### src/rtl/pc_fetch_sequencer.sv
// Program-counter fetch/branch sequencer: runs T0-T2 fetch, dispatches control-flow
// opcodes, evaluates branch conditions and hands other opcodes to the execute controller.
module pc_fetch_sequencer #(
  parameter int unsigned OPW  = 5,
  parameter int unsigned CNTW = 16
) (
  input  logic            clock,
  input  logic            clear,
  input  logic            run,
  input  logic            mem_ready,
  input  logic [31:0]     ir,
  input  logic [31:0]     bus_in,
  input  logic            exec_done,
  output logic            pc_out,
  output logic            mar_in,
  output logic            inc_pc,
  output logic            mem_read,
  output logic            mdr_in,
  output logic            mdr_out,
  output logic            ir_in,
  output logic            ra_out,
  output logic            link_in,
  output logic            pc_load,
  output logic            con,
  output logic [31:0]     c_sext,
  output logic            exec_start,
  output logic            halted,
  output logic [CNTW-1:0] instr_count
);

  typedef enum logic [3:0] {
    S_IDLE, S_T0, S_T1, S_T2, S_DECODE, S_BR_EVAL, S_BR_TAKE,
    S_LINK, S_JUMP, S_EXEC, S_RETIRE, S_HALT
  } state_t;

  localparam logic [OPW-1:0] OP_BR   = OPW'(5'h12);
  localparam logic [OPW-1:0] OP_JR   = OPW'(5'h13);
  localparam logic [OPW-1:0] OP_JAL  = OPW'(5'h14);
  localparam logic [OPW-1:0] OP_NOP  = OPW'(5'h1A);
  localparam logic [OPW-1:0] OP_HALT = OPW'(5'h1B);

  state_t          r_state;
  state_t          w_nxt;
  logic            r_take;
  logic [CNTW-1:0] r_count;
  logic            r_pc_out, r_mar_in, r_inc_pc, r_mem_read, r_mdr_in, r_mdr_out;
  logic            r_ir_in, r_ra_out, r_link_in, r_pc_load, r_con, r_exec_start, r_halted;
  logic [OPW-1:0]  w_opcode;
  logic            w_zero;
  logic            w_cond;
  logic            w_unused;

  assign w_opcode = ir[31 -: OPW];
  assign w_zero   = (bus_in == 32'd0);
  assign w_unused = ^ir[26:21];
  assign c_sext   = {{13{ir[18]}}, ir[18:0]};

  // Branch condition C2 evaluated against the register value on the bus
  always_comb begin
    w_cond = 1'b0;
    case (ir[20:19])
      2'b00:   w_cond = w_zero;
      2'b01:   w_cond = !w_zero;
      2'b10:   w_cond = !bus_in[31] && !w_zero;
      default: w_cond = bus_in[31];
    endcase
  end

  always_comb begin
    w_nxt = r_state;
    case (r_state)
      S_IDLE:    if (run) w_nxt = S_T0;
      S_T0:      w_nxt = S_T1;
      S_T1:      if (mem_ready) w_nxt = S_T2;
      S_T2:      w_nxt = S_DECODE;
      S_DECODE: begin
        case (w_opcode)
          OP_BR:   w_nxt = S_BR_EVAL;
          OP_JR:   w_nxt = S_JUMP;
          OP_JAL:  w_nxt = S_LINK;
          OP_NOP:  w_nxt = S_RETIRE;
          OP_HALT: w_nxt = S_HALT;
          default: w_nxt = S_EXEC;
        endcase
      end
      S_BR_EVAL: w_nxt = w_cond ? S_BR_TAKE : S_RETIRE;
      S_BR_TAKE: w_nxt = S_RETIRE;
      S_LINK:    w_nxt = S_JUMP;
      S_JUMP:    w_nxt = S_RETIRE;
      S_EXEC:    if (exec_done) w_nxt = S_RETIRE;
      S_RETIRE:  w_nxt = run ? S_T0 : S_IDLE;
      S_HALT:    w_nxt = S_HALT;
      default:   w_nxt = S_IDLE;
    endcase
  end

  // Strobes are registered from the next state so they are pure Moore outputs of r_state
  always_ff @(posedge clock or posedge clear) begin
    if (clear) begin
      r_state      <= S_IDLE;
      r_take       <= 1'b0;
      r_count      <= '0;
      r_pc_out     <= 1'b0;
      r_mar_in     <= 1'b0;
      r_inc_pc     <= 1'b0;
      r_mem_read   <= 1'b0;
      r_mdr_in     <= 1'b0;
      r_mdr_out    <= 1'b0;
      r_ir_in      <= 1'b0;
      r_ra_out     <= 1'b0;
      r_link_in    <= 1'b0;
      r_pc_load    <= 1'b0;
      r_con        <= 1'b0;
      r_exec_start <= 1'b0;
      r_halted     <= 1'b0;
    end else begin
      r_state      <= w_nxt;
      r_pc_out     <= (w_nxt == S_T0) || (w_nxt == S_LINK);
      r_mar_in     <= (w_nxt == S_T0);
      r_inc_pc     <= (w_nxt == S_T0);
      r_mem_read   <= (w_nxt == S_T1);
      r_mdr_in     <= (w_nxt == S_T1);
      r_mdr_out    <= (w_nxt == S_T2);
      r_ir_in      <= (w_nxt == S_T2);
      r_ra_out     <= (w_nxt == S_BR_EVAL) || (w_nxt == S_JUMP);
      r_link_in    <= (w_nxt == S_LINK);
      r_pc_load    <= (w_nxt == S_JUMP);
      r_con        <= (w_nxt == S_BR_TAKE);
      r_exec_start <= (w_nxt == S_EXEC) && (r_state != S_EXEC);
      r_halted     <= (w_nxt == S_HALT);
      if (r_state == S_BR_EVAL) r_take <= w_cond;
      if (r_state == S_RETIRE) r_count <= r_count + CNTW'(1);
    end
  end

  assign pc_out      = r_pc_out;
  assign mar_in      = r_mar_in;
  assign inc_pc      = r_inc_pc;
  assign mem_read    = r_mem_read;
  assign mdr_in      = r_mdr_in;
  assign mdr_out     = r_mdr_out;
  assign ir_in       = r_ir_in;
  assign ra_out      = r_ra_out;
  assign link_in     = r_link_in;
  assign pc_load     = r_pc_load;
  assign con         = r_con;
  assign exec_start  = r_exec_start;
  assign halted      = r_halted;
  assign instr_count = r_count;

  // The PC must never see more than one of its update controls at once
  a_pc_ctrl_excl: assert property (@(posedge clock) disable iff (clear)
    $onehot0({r_pc_load, r_con, r_inc_pc}));
  a_take_latched: assert property (@(posedge clock) disable iff (clear)
    (r_state == S_BR_TAKE) |-> r_take);

endmodule

### config.mk
export PLATFORM = asap7
export DESIGN_NAME = pc_fetch_sequencer
export DESIGN_NICKNAME = d
export VERILOG_FILES = /design/src/rtl/pc_fetch_sequencer.sv
export SDC_FILE = /design/constraint.sdc
export NUM_CORES = 1
export LEC_CHECK = 0
export ABC_AREA = 1
export BUFFER_PORTS_ARGS = -buffer_cell BUFx4_ASAP7_75t_R
export CORE_MARGIN = 1
export CORE_UTILIZATION = 43
export CORNER = TC
export DETAILED_ROUTE_END_ITERATION = 10
export PLACE_DENSITY = 0.78
export SETUP_SLACK_MARGIN = 30.0
export SKIP_LAST_GASP = 1
export SYNTH_ARGS = -nofsm -noshare
export SYNTH_HDL_FRONTEND = slang
export SYNTH_SLANG_ARGS = --single-unit
### constraint.sdc
# times in ps, capacitances in fF
create_clock -name clock -period 290 [get_ports clock]
set_clock_uncertainty 15 [all_clocks]
set_input_delay 58 -clock clock [delete_from_list [all_inputs] [get_ports clock]]
set_output_delay 58 -clock clock [all_outputs]
set_load 5 [all_outputs]
==> flow_metrics.py, run 1 <==
metrics = {
    "logic_synthesis": {
        "postSynthAreaPerCell_um2": 0.122,
        "yosys.area.top_type": "DFFASRHQNx1_ASAP7_75t_R",
        "cells_taking_the_most_area_after_synthesis": "DFFASRHQNx1_ASAP7_75t_R, NOR2x1_ASAP7_75t_R, BUFx2_ASAP7_75t_R, XOR2x2_ASAP7_75t_R, INVx1_ASAP7_75t_R",
        "distinct_cell_type_count_after_synthesis": 26,
        "async_flop_share_pct": 100,
        "synth.top_cells.by_count": "INVx1_ASAP7_75t_R, NOR2x1_ASAP7_75t_R, BUFx2_ASAP7_75t_R, DFFASRHQNx1_ASAP7_75t_R, NAND2x1_ASAP7_75t_R",
        "synth_warnings": 1,
        "postSynthRegisterBits": 30,
        "cell_with_the_most_instances_after_synthesis": "INVx1_ASAP7_75t_R",
        "synth_seq_area_share_pct": 34.5,
        "post_synth_instance_area_um2": 33.0,
        "synth_cells": 271,
        "synth.top_cell.area_share_pct": 34.5,
        "synth_ff_type": "DFFASRHQNx1_ASAP7_75t_R",
    },
    "clock_tree": {
        "htree_num_levels": 2,
        "clock_tree.root_cell": "BUFx2_ASAP7_75t_R",
        "clock_path_buffers": 2,
        "cts-hold-fix-buffers": 0,
        "cts.sink_count": 30,
        "tritoncts": "built",
        "worst_skew_pair.late_latency_ps": 52,
        "clk_pin_slew_worst_paths_ps": 30,
        "number_of_buffers_created_by_cts": 5,
    },
    "timing": {
        "timing_worst_slew_pin_value_ps": 93.0,
        "setup_slack_ps": -7.92,
        "setup-violations-final": 4,
        "slew_headroom_pct": 70.9,
        "drv_slew": 0,
        "unrepaired_setup_endpoints_after_global_routing": "true",
        "final-hold-violation-count": 0,
        "max_freq_ghz": 3.36,
        "min_cycle_time_layout_ps": 298,
        "post-route-period-util_pct": 103,
    },
    "floorplan": {
        "fp.dieH_um": 10.8,
        "fp.dieW_um": 10.8,
        "placement_rows": 32,
        "floorplan_die_area_um2": 116,
        "top_level_ports": 130,
        "design.core.area_um2": 75.1,
        "floorplan.initialDensity_pct": 43.9,
    },
    "final_layout": {
        "area_delta_synth_final_pct": 40.6,
        "number_of_standard_cells_in_the_final_layout_excluding_fillers": 447,
        "final.fill_count": 417,
        "n_antenna_cell": 0,
        "final_nets": 451,
        "final_util_pct": 61.7,
        "stdcell_area_um2": 46.3,
        "drive_above_1_share_pct": 46.2,
    },
    "detailed_routing": {
        "wl_m2_um": 196,
        "drt_iter0_drc": 12,
        "drt_pass1_iterations": 2,
        "wl_m3_um": 291,
        "post_drt_wl_per_cell_um": 1.37,
        "dr.max_layer_used": "M6",
        "antenna_left": 0,
        "detail_route.vias_per_cell": 5.33,
        "routed-via-count": 2384,
        "route.m4.wl_um": 70,
        "drc_violations_left": 0,
        "finalWirelength_um": 611,
    },
    "power_and_ir_drop": {
        "power.share.clock_pct": 14.4,
        "power.switching_fraction_pct": 44.0,
        "leakagePower_uw": 0.0407,
        "peakVddDrop_mv": 3.81,
        "cellPowerDensity_nw_per_um2": 13700,
        "p_int_uw": 356,
        "combinationalPowerShare_pct": 63.8,
        "pwr-share-seq_pct": 21.8,
        "power.net_switching_uw": 280,
    },
    "setup_path": {
        "timing.critical_path.to_type": "flop",
        "cp_data_required_time_ps": 308,
        "worst_ep_arrival_time_ps": 316,
        "start_kind": "flop",
        "path_common_cell": "NOR2x2_ASAP7_75t_R",
        "cp_max_fo": 6,
        "critical_path.top_delay_family": "simple AND/OR/NAND/NOR gates",
        "timing.setup.critical_path_class": "reg -> reg",
        "worst_path_max_delay_cell": "DFFASRHQNx1_ASAP7_75t_R",
        "critical_path.cell_chain": "INVx2 -> NOR2x2 -> AND3x4 -> NAND3x1 -> NAND3x2 -> BUFx3 -> NOR2x2 -> OAI21x1 -> NAND2x2",
        "path_buf_inv": 2,
        "worst_path_largest_cell_delay_ps": 82,
    },
    "job": {
        "timing.max_cap.violations": 0,
    },
    "run_status": {
        "outcome": "complete, but fails checks",
        "violations": "negative setup slack",
    },
    "global_routing": {
        "grtUsageTotal_pct": 6.69,
        "largest_net_degree_at_the_start_of_global_routing": 31,
        "grt-ovfl-total": 0,
        "grt_pass1_wl_um": 991,
        "number_of_global_route_vias_before_repair": 2404,
    },
    "place": {
        "placed_insts": 419,
        "dp_hpwl_um": 496,
        "placement.cell_area_um2": 43.1,
        "gp_weighted_congestion": 0.498,
        "place.port_buffers": 72,
    },
    "min_path": {
        "path_class_of_the_lowest_slack_min_delay_path": "in -> reg",
    },
}
## sequential cells by signal, summed over array words and instances, names as in the netlist
name and cells:
link_in 1, r_state 4, con 1, instr_count 16, pc_out 1, ra_out 1, inc_pc 1, ir_in 1
exec_start 1, halted 1, mdr_in 1, pc_load 1
## cell usage in the layout (no fill, tap or decap), types with 4 or more instances in the layout
cell type / instances
NAND2x2_ASAP7_75t_R: 5
NAND3x1_ASAP7_75t_R: 4
INVx2_ASAP7_75t_R: 13
DFFASRHQNx1_ASAP7_75t_R: 30
AOI21x1_ASAP7_75t_R: 6
AND3x1_ASAP7_75t_R: 14
INVx1_ASAP7_75t_R: 39
NOR2x2_ASAP7_75t_R: 9
NAND2x1_ASAP7_75t_R: 22
NOR2x1_ASAP7_75t_R: 35
BUFx2_ASAP7_75t_R: 5
BUFx3_ASAP7_75t_R: 36
BUFx4_ASAP7_75t_R: 72
TIEHIx1_ASAP7_75t_R: 30
AND2x2_ASAP7_75t_R: 4
OAI21x1_ASAP7_75t_R: 14
XOR2x2_ASAP7_75t_R: 14
AO21x1_ASAP7_75t_R: 4
## worst reg2reg max path: cells and delay by family, from the launching register on
| family | cells | stage delay, ps |
|---|---|---|
| simple gates | 6 | 117 |
| flops | 1 | 82 |
| buf+inv | 2 | 48 |
| compound gates | 1 | 18 |
## power by group through the flow
stage,Clock (uW),Combinational [uW],Sequential [uW]
floorplan,0,273,143
global placement,0,351,141
detailed placement,0,353,141
CTS,92.8,378,138
global route,95.8,423,140
finish,91.4,406,139
## final timing paths
kind | startpoint | endpoint | slack (ps) | depth (start not counted)
max reg2reg | r_state[3] | ra_out | -8 | 9
min reg2reg | instr_count[10] | instr_count[10] | 54 | 1
max in group asynchronous | clear | instr_count[2] | 202 | 3
min in group asynchronous | clear | instr_count[10] | 29 | 3
max | r_state[3] | ra_out | -8 | 9
min | mem_ready | ir_in | 20 | 3
## layout make-up
cell class	instances	area (um2)	share of cell area, %
clock buffers	7	0.773	1.67
repair buffers	111	10.9	23.6
inverters	54	2.64	5.69
clock inverters	1	0.0729	0.157
tie cells	30	1.31	2.83
well taps	64	1.87	4.03
flip-flops and latches	30	11.4	24.5
multi-input cells	150	17.4	37.5
## cells by family (layout without fill, tap and decap cells)
| kind of cell | count (synthesis) | count (layout) | share of synthesized area, % |
|---|---|---|---|
| AOI/OAI and AO/OA | 28 | 28 | 9.91 |
| xor gates and xnor gates | 14 | 14 | 6.81 |
| buffers and inverters | 90 | 173 | 15.7 |
| DFF | 30 | 30 | 34.5 |
| other | 1 | 30 | 0.133 |
| and+or+nand+nor | 108 | 108 | 33.0 |
## metrics by stage
step                      TNS (ps)  hold WS, ps  power, uW  setup slack [ps]
final                        -17.4         19.6        636             -7.92
after global routing         -71.1         16.5        659             -18.1
after CTS                    -9.86         17.3        609             -5.76
after detailed placement     -10.6         55.8        494             -6.23
after global placement       -8.05         54.9        492             -5.22
after floorplan              -4.77         46.8        416             -4.77
## repair_timing
action                                  in CTS  in global routing
endpoints found under the setup margin      22                 23
resized for setup                            7                 10
pin swaps                                    8                 18
setup buffers                               10                 10
## metal layers
layer,up-vias,global-route usage (%)
M3,118,13.5
M4,69,3.73
M2,1202,11.9
M5,21,3.69
M1,974,-
M6,0,0.286
M7,-,0
Power figures use the tool's default switching activity.
==> run 2, diff against run 1 <==
CORE_ASPECT_RATIO = 1.1   (was not set)
CORE_UTILIZATION = 48   (was 43)
PLACE_DENSITY = 0.83   (was 0.78)
clock period = 325 ps   (was 290 ps; I/O delays follow)
==> flow_metrics.py, run 2 (synthesis gave the netlist of run 1 again) <==
metrics = {
    "job": {
        "timing.max_cap.violations": 0,
    },
    "setup_path": {
        "path_buf_inv": 2,
        "worst_path_max_delay_cell": "DFFASRHQNx1_ASAP7_75t_R",
        "cp_data_required_time_ps": 346,
        "timing.setup.critical_path_class": "reg -> reg",
        "path_common_cell": "NAND2x2_ASAP7_75t_R",
        "worst_path_largest_cell_delay_ps": 81,
        "worst_ep_arrival_time_ps": 322,
        "critical_path.top_delay_family": "simple AND/OR/NAND/NOR gates",
        "cp_max_fo": 5,
        "critical_path.cell_chain": "INVx2 -> NOR2x2 -> NAND2x2 -> NAND2x1 -> OR3x1 -> NOR3x2 -> INVx4 -> NOR2x1 -> OAI21x1 -> NAND2x2",
        "timing.critical_path.to_type": "flop",
        "start_kind": "flop",
    },
    "timing": {
        "min_cycle_time_layout_ps": 301,
        "unrepaired_setup_endpoints_after_global_routing": "true",
        "drv_slew": 0,
        "final.setup.tns_ps": 0,
        "setup-violations-final": 0,
        "max_freq_ghz": 3.32,
        "slew_headroom_pct": 72.0,
        "final-hold-violation-count": 0,
        "post-route-period-util_pct": 92.7,
        "timing_worst_slew_pin_value_ps": 89.7,
    },
    "place": {
        "place.port_buffers": 72,
        "dp_hpwl_um": 457,
        "placement.cell_area_um2": 41.1,
        "gp_weighted_congestion": 0.524,
    },
    "min_path": {
        "path_class_of_the_lowest_slack_min_delay_path": "in -> reg",
    },
    "power_and_ir_drop": {
        "cellPowerDensity_nw_per_um2": 11800,
        "peakVddDrop_mv": 2.80,
        "leakagePower_uw": 0.0339,
    },
    "detailed_routing": {
        "routed-via-count": 2236,
        "antenna_left": 0,
        "drc_violations_left": 0,
        "post_drt_wl_per_cell_um": 1.29,
        "detail_route.vias_per_cell": 5.40,
        "drt_iter0_drc": 23,
        "drt_pass1_iterations": 3,
        "finalWirelength_um": 534,
    },
    "global_routing": {
        "grt-ovfl-total": 0,
        "number_of_global_route_vias_before_repair": 2261,
        "largest_net_degree_at_the_start_of_global_routing": 31,
        "grt_pass1_wl_um": 921,
        "grtUsageTotal_pct": 6.65,
    },
    "clock_tree": {
        "clock_path_buffers": 2,
        "cts.sink_count": 30,
        "clock_tree.root_cell": "BUFx2_ASAP7_75t_R",
        "number_of_buffers_created_by_cts": 5,
        "cts-hold-fix-buffers": 0,
        "clk_pin_slew_worst_paths_ps": 28,
        "worst_skew_pair.late_latency_ps": 50,
        "htree_num_levels": 2,
        "tritoncts": "built",
    },
    "final_layout": {
        "stdcell_area_um2": 42.6,
        "n_antenna_cell": 0,
        "final_nets": 420,
        "mostFrequentLayoutCell": "BUFx4_ASAP7_75t_R",
        "final-seq-area_um2": 11.4,
        "drive_above_1_share_pct": 37.2,
        "largest_register_ff_count": 16,
        "area_delta_synth_final_pct": 29.4,
        "highest_count_cells_in_the_layout_ignoring_fill_and_taps": "BUFx4_ASAP7_75t_R, INVx1_ASAP7_75t_R, NOR2x1_ASAP7_75t_R, DFFASRHQNx1_ASAP7_75t_R, TIEHIx1_ASAP7_75t_R",
        "final.fill_count": 344,
        "multiInputGateArea_um2": 16.8,
    },
    "floorplan": {
        "design.core.area_um2": 65.5,
        "fp.dieH_um": 10.7,
        "floorplan.initialDensity_pct": 50.3,
        "fp.dieW_um": 9.90,
        "floorplan_die_area_um2": 106,
        "top_level_ports": 130,
        "placement_rows": 31,
    },
    "run_status": {
        "outcome": "completed",
    },
}
-- run 2: changes by cell type in the layout (fill, tap and decap cells not counted), moves of 2 or more --
cell / delta
INVx1_ASAP7_75t_R: +9
BUFx3_ASAP7_75t_R: -28
AND3x4_ASAP7_75t_R: -3
NOR2x2_ASAP7_75t_R: -4
NOR2x1_ASAP7_75t_R: +4
AND3x1_ASAP7_75t_R: +2
BUFx6f_ASAP7_75t_R: -3
INVx2_ASAP7_75t_R: -8
-- run 2: final cells by class --
class | count | share of cell area (%)
tie | 30 | 3.08
timing repair buffer | 80 | 18.9
inverter | 54 | 5.81
tap | 62 | 4.24
clock buffer | 8 | 1.91
sequential | 30 | 26.7
multi-input combinational | 150 | 39.4
-- run 2: worst register-to-register path, stage by stage, from the launching register on --
cell and delay (ps):
DFFASRHQNx1_ASAP7_75t_R 81, INVx2_ASAP7_75t_R 19, NOR2x2_ASAP7_75t_R 22, NAND2x2_ASAP7_75t_R 18, NAND2x1_ASAP7_75t_R 11, OR3x1_ASAP7_75t_R 37
NOR3x2_ASAP7_75t_R 25, INVx4_ASAP7_75t_R 12, NOR2x1_ASAP7_75t_R 13, OAI21x1_ASAP7_75t_R 21, NAND2x2_ASAP7_75t_R 14
-- run 2: metrics by stage --
stage	hold slack [ps]	worst slack [ps]	util [%]	std cells	power, uW
after detailed placement	48.9	15.6	62.8	401	414
after floorplan	45.7	28.0	-	300	366
after global routing	26.5	12.9	65.1	414	523
after global placement	48.6	19.1	62.8	401	412
after CTS	27.0	25.2	64.6	413	499
final	28.6	23.7	65.1	414	503
-- run 2: routing by layer --
metal	track usage [%]	vias to the layer above	routed length, um
M3	13.7	122	268
M1	-	911	-
M5	3.29	29	33
M4	3.38	50	55
M7	0	-	0
M6	0.610	0	3
M2	11.9	1124	172
-- run 2: timing repair --
item,CTS,global route
resized for setup,1,4
hold endpoints to repair,0,0
pin swaps,1,8
setup buffers,4,1
endpoints found under the setup margin,6,6
-- run 2: path summary, 6_finish.rpt --
| kind | start | to | slack [ps] | depth (start not counted) |
|---|---|---|---|---|
| setup / recovery | r_state[2] | ra_out | 24 | 10 |
| hold / removal | mem_ready | ir_in | 29 | 3 |
| setup reg to reg | r_state[2] | ra_out | 24 | 10 |
| hold reg to reg | instr_count[1] | instr_count[1] | 48 | 1 |
| max in group asynchronous | clear | link_in | 229 | 3 |
| min in group asynchronous | clear | instr_count[12] | 36 | 3 |
-- run 2: power breakdown --
part,internal [uW],switching [uW],total (uW)
combinational,125,174,299
clock,41.6,36.1,77.7
sequential,111,15.8,127
total,278,226,503
==> run 3, diff against run 2 <==
CORE_MARGIN = 0.75   (was 1)
clock period = 290 ps   (was 325 ps; I/O delays follow)
==> flow_metrics.py, run 3 (synthesis gave the netlist of run 1 again) <==
metrics = {
    "run_status": {
        "violations": "negative setup slack",
        "outcome": "complete, but fails checks",
    },
    "floorplan": {
        "floorplan.initialDensity_pct": 50.0,
        "design.core.area_um2": 66.0,
        "placement_rows": 31,
        "top_level_ports": 130,
        "fp.dieW_um": 9.40,
        "fp.dieH_um": 10.2,
        "floorplan_die_area_um2": 95.8,
    },
    "clock_tree": {
        "cts.sink_count": 30,
        "worst_skew_pair.late_latency_ps": 50,
        "clock_path_buffers": 2,
        "htree_num_levels": 2,
        "clock_tree.root_cell": "BUFx2_ASAP7_75t_R",
        "tritoncts": "built",
        "number_of_buffers_created_by_cts": 5,
        "cts-hold-fix-buffers": 0,
        "clk_pin_slew_worst_paths_ps": 26,
    },
    "global_routing": {
        "grtUsageTotal_pct": 7.67,
        "grt_pass1_wl_um": 959,
        "largest_net_degree_at_the_start_of_global_routing": 31,
        "grt-ovfl-total": 0,
        "number_of_global_route_vias_before_repair": 2470,
    },
    "final_layout": {
        "largest_register_ff_count": 16,
        "final.fill_count": 324,
        "drive_above_1_share_pct": 47.0,
        "final_util_pct": 70.1,
        "n_antenna_cell": 0,
        "multiInputGateArea_um2": 17.5,
        "highest_count_cells_in_the_layout_ignoring_fill_and_taps": "BUFx4_ASAP7_75t_R, INVx1_ASAP7_75t_R, NOR2x1_ASAP7_75t_R, BUFx3_ASAP7_75t_R",
        "final_nets": 452,
        "number_of_standard_cells_in_the_final_layout_excluding_fillers": 445,
        "mostFrequentLayoutCell": "BUFx4_ASAP7_75t_R",
        "final-seq-area_um2": 11.4,
        "area_delta_synth_final_pct": 40.4,
    },
    "power_and_ir_drop": {
        "cellPowerDensity_nw_per_um2": 13100,
        "fin_total_pwr_uw": 608,
        "peakVddDrop_mv": 3.48,
        "leakagePower_uw": 0.0411,
    },
    "timing": {
        "post-route-period-util_pct": 103,
        "setup_slack_ps": -9.83,
        "slew_headroom_pct": 71.2,
        "final.setup.tns_ps": -29.7,
        "final-hold-violation-count": 0,
        "setup-violations-final": 6,
        "timing_worst_slew_pin_value_ps": 92.3,
        "max_freq_ghz": 3.34,
        "unrepaired_setup_endpoints_after_global_routing": "true",
        "min_cycle_time_layout_ps": 300,
        "drv_slew": 0,
    },
    "place": {
        "placed_insts": 417,
        "gp_weighted_congestion": 0.537,
        "dp_hpwl_um": 461,
        "place.port_buffers": 72,
    },
    "detailed_routing": {
        "finalWirelength_um": 566,
        "drc_violations_left": 0,
        "route.m4.wl_um": 45,
        "drt_iter0_drc": 25,
        "drt_pass1_iterations": 3,
        "detail_route.vias_per_cell": 5.41,
        "antenna_left": 0,
        "wl_m3_um": 299,
        "wl_m2_um": 184,
        "dr.max_layer_used": "M6",
        "post_drt_wl_per_cell_um": 1.27,
        "routed-via-count": 2406,
    },
    "setup_path": {
        "start_kind": "flop",
        "cp_max_fo": 5,
        "worst_ep_arrival_time_ps": 319,
        "timing.setup.critical_path_class": "reg -> reg",
        "timing.critical_path.to_type": "flop",
        "cp_data_required_time_ps": 310,
    },
    "job": {
        "timing.max_cap.violations": 0,
    },
    "min_path": {
        "path_class_of_the_lowest_slack_min_delay_path": "in -> reg",
    },
}
## run 3: cell count changes in the layout (fill, tap and decap cells not counted), moves of 3 or more
cell	before	now
NOR2x2_ASAP7_75t_R	5	9
AND3x4_ASAP7_75t_R	0	3
INVx1_ASAP7_75t_R	48	38
BUFx3_ASAP7_75t_R	8	35
INVx2_ASAP7_75t_R	5	15
BUFx6f_ASAP7_75t_R	0	5
NOR2x1_ASAP7_75t_R	39	35
AND3x1_ASAP7_75t_R	16	13
## run 3: power breakdown
group / internal (uW) / switching (uW)
Clock: 24.3 / 38.5
Combinational: 185 / 221
Sequential: 124 / 15.1
Total: 333 / 275
## run 3: worst paths after layout
check                           startpoint               to  slack, ps  depth (start not counted)
max in group asynchronous            clear       r_state[0]        200                          3
max                             r_state[2]           ra_out        -10                         10
min reg2reg                instr_count[10]  instr_count[10]         55                          1
min                              mem_ready            ir_in         22                          3
min in group asynchronous            clear  instr_count[10]         31                          3
max reg2reg                     r_state[2]           ra_out        -10                         10
## run 3: layer usage
metal	global-route usage (%)	vias up
M7	0	-
M6	0.348	0
M5	3.75	10
M4	2.63	80
M3	16.6	123
M2	14.2	1219
M1	-	974
## run 3: layout make-up
| cell class | count | area share (%) |
|---|---|---|
| Tie cell | 30 | 2.84 |
| Timing Repair Buffer | 112 | 24.1 |
| Clock buffer | 7 | 1.10 |
| Multi-Input combinational cell | 150 | 37.8 |
| Sequential cell | 30 | 24.6 |
| Tap cell | 62 | 3.91 |
| Inverter | 54 | 5.67 |
## run 3: stage by stage
stage               instance area (um2)  setup WS [ps]  hold slack, ps
detailed placement                 43.0          -9.11            57.0
finish                             46.3          -9.83            22.3
floorplan                          34.8          -4.77            46.8
global route                       46.3          -20.1            19.9
global placement                   43.0          -4.52            54.9
CTS                                44.8          -7.73            21.0
## run 3: worst max-delay path: stages, from the launching register on
cell and delay [ps]:
DFFASRHQNx1_ASAP7_75t_R 79, INVx2_ASAP7_75t_R 19, NOR2x2_ASAP7_75t_R 18, NAND2x1_ASAP7_75t_R 21, NAND2x1_ASAP7_75t_R 12, OR3x1_ASAP7_75t_R 37
NOR3x2_ASAP7_75t_R 25, INVx4_ASAP7_75t_R 14, NOR2x2_ASAP7_75t_R 12, OAI21x1_ASAP7_75t_R 19, NAND2x2_ASAP7_75t_R 13
## run 3: timing repair
item                                    CTS  global route
pin swaps                                11            16
gates resized for setup                   6            15
setup buffers                            12             9
endpoints found under the setup margin   20            23
hold endpoints to repair                  0             0
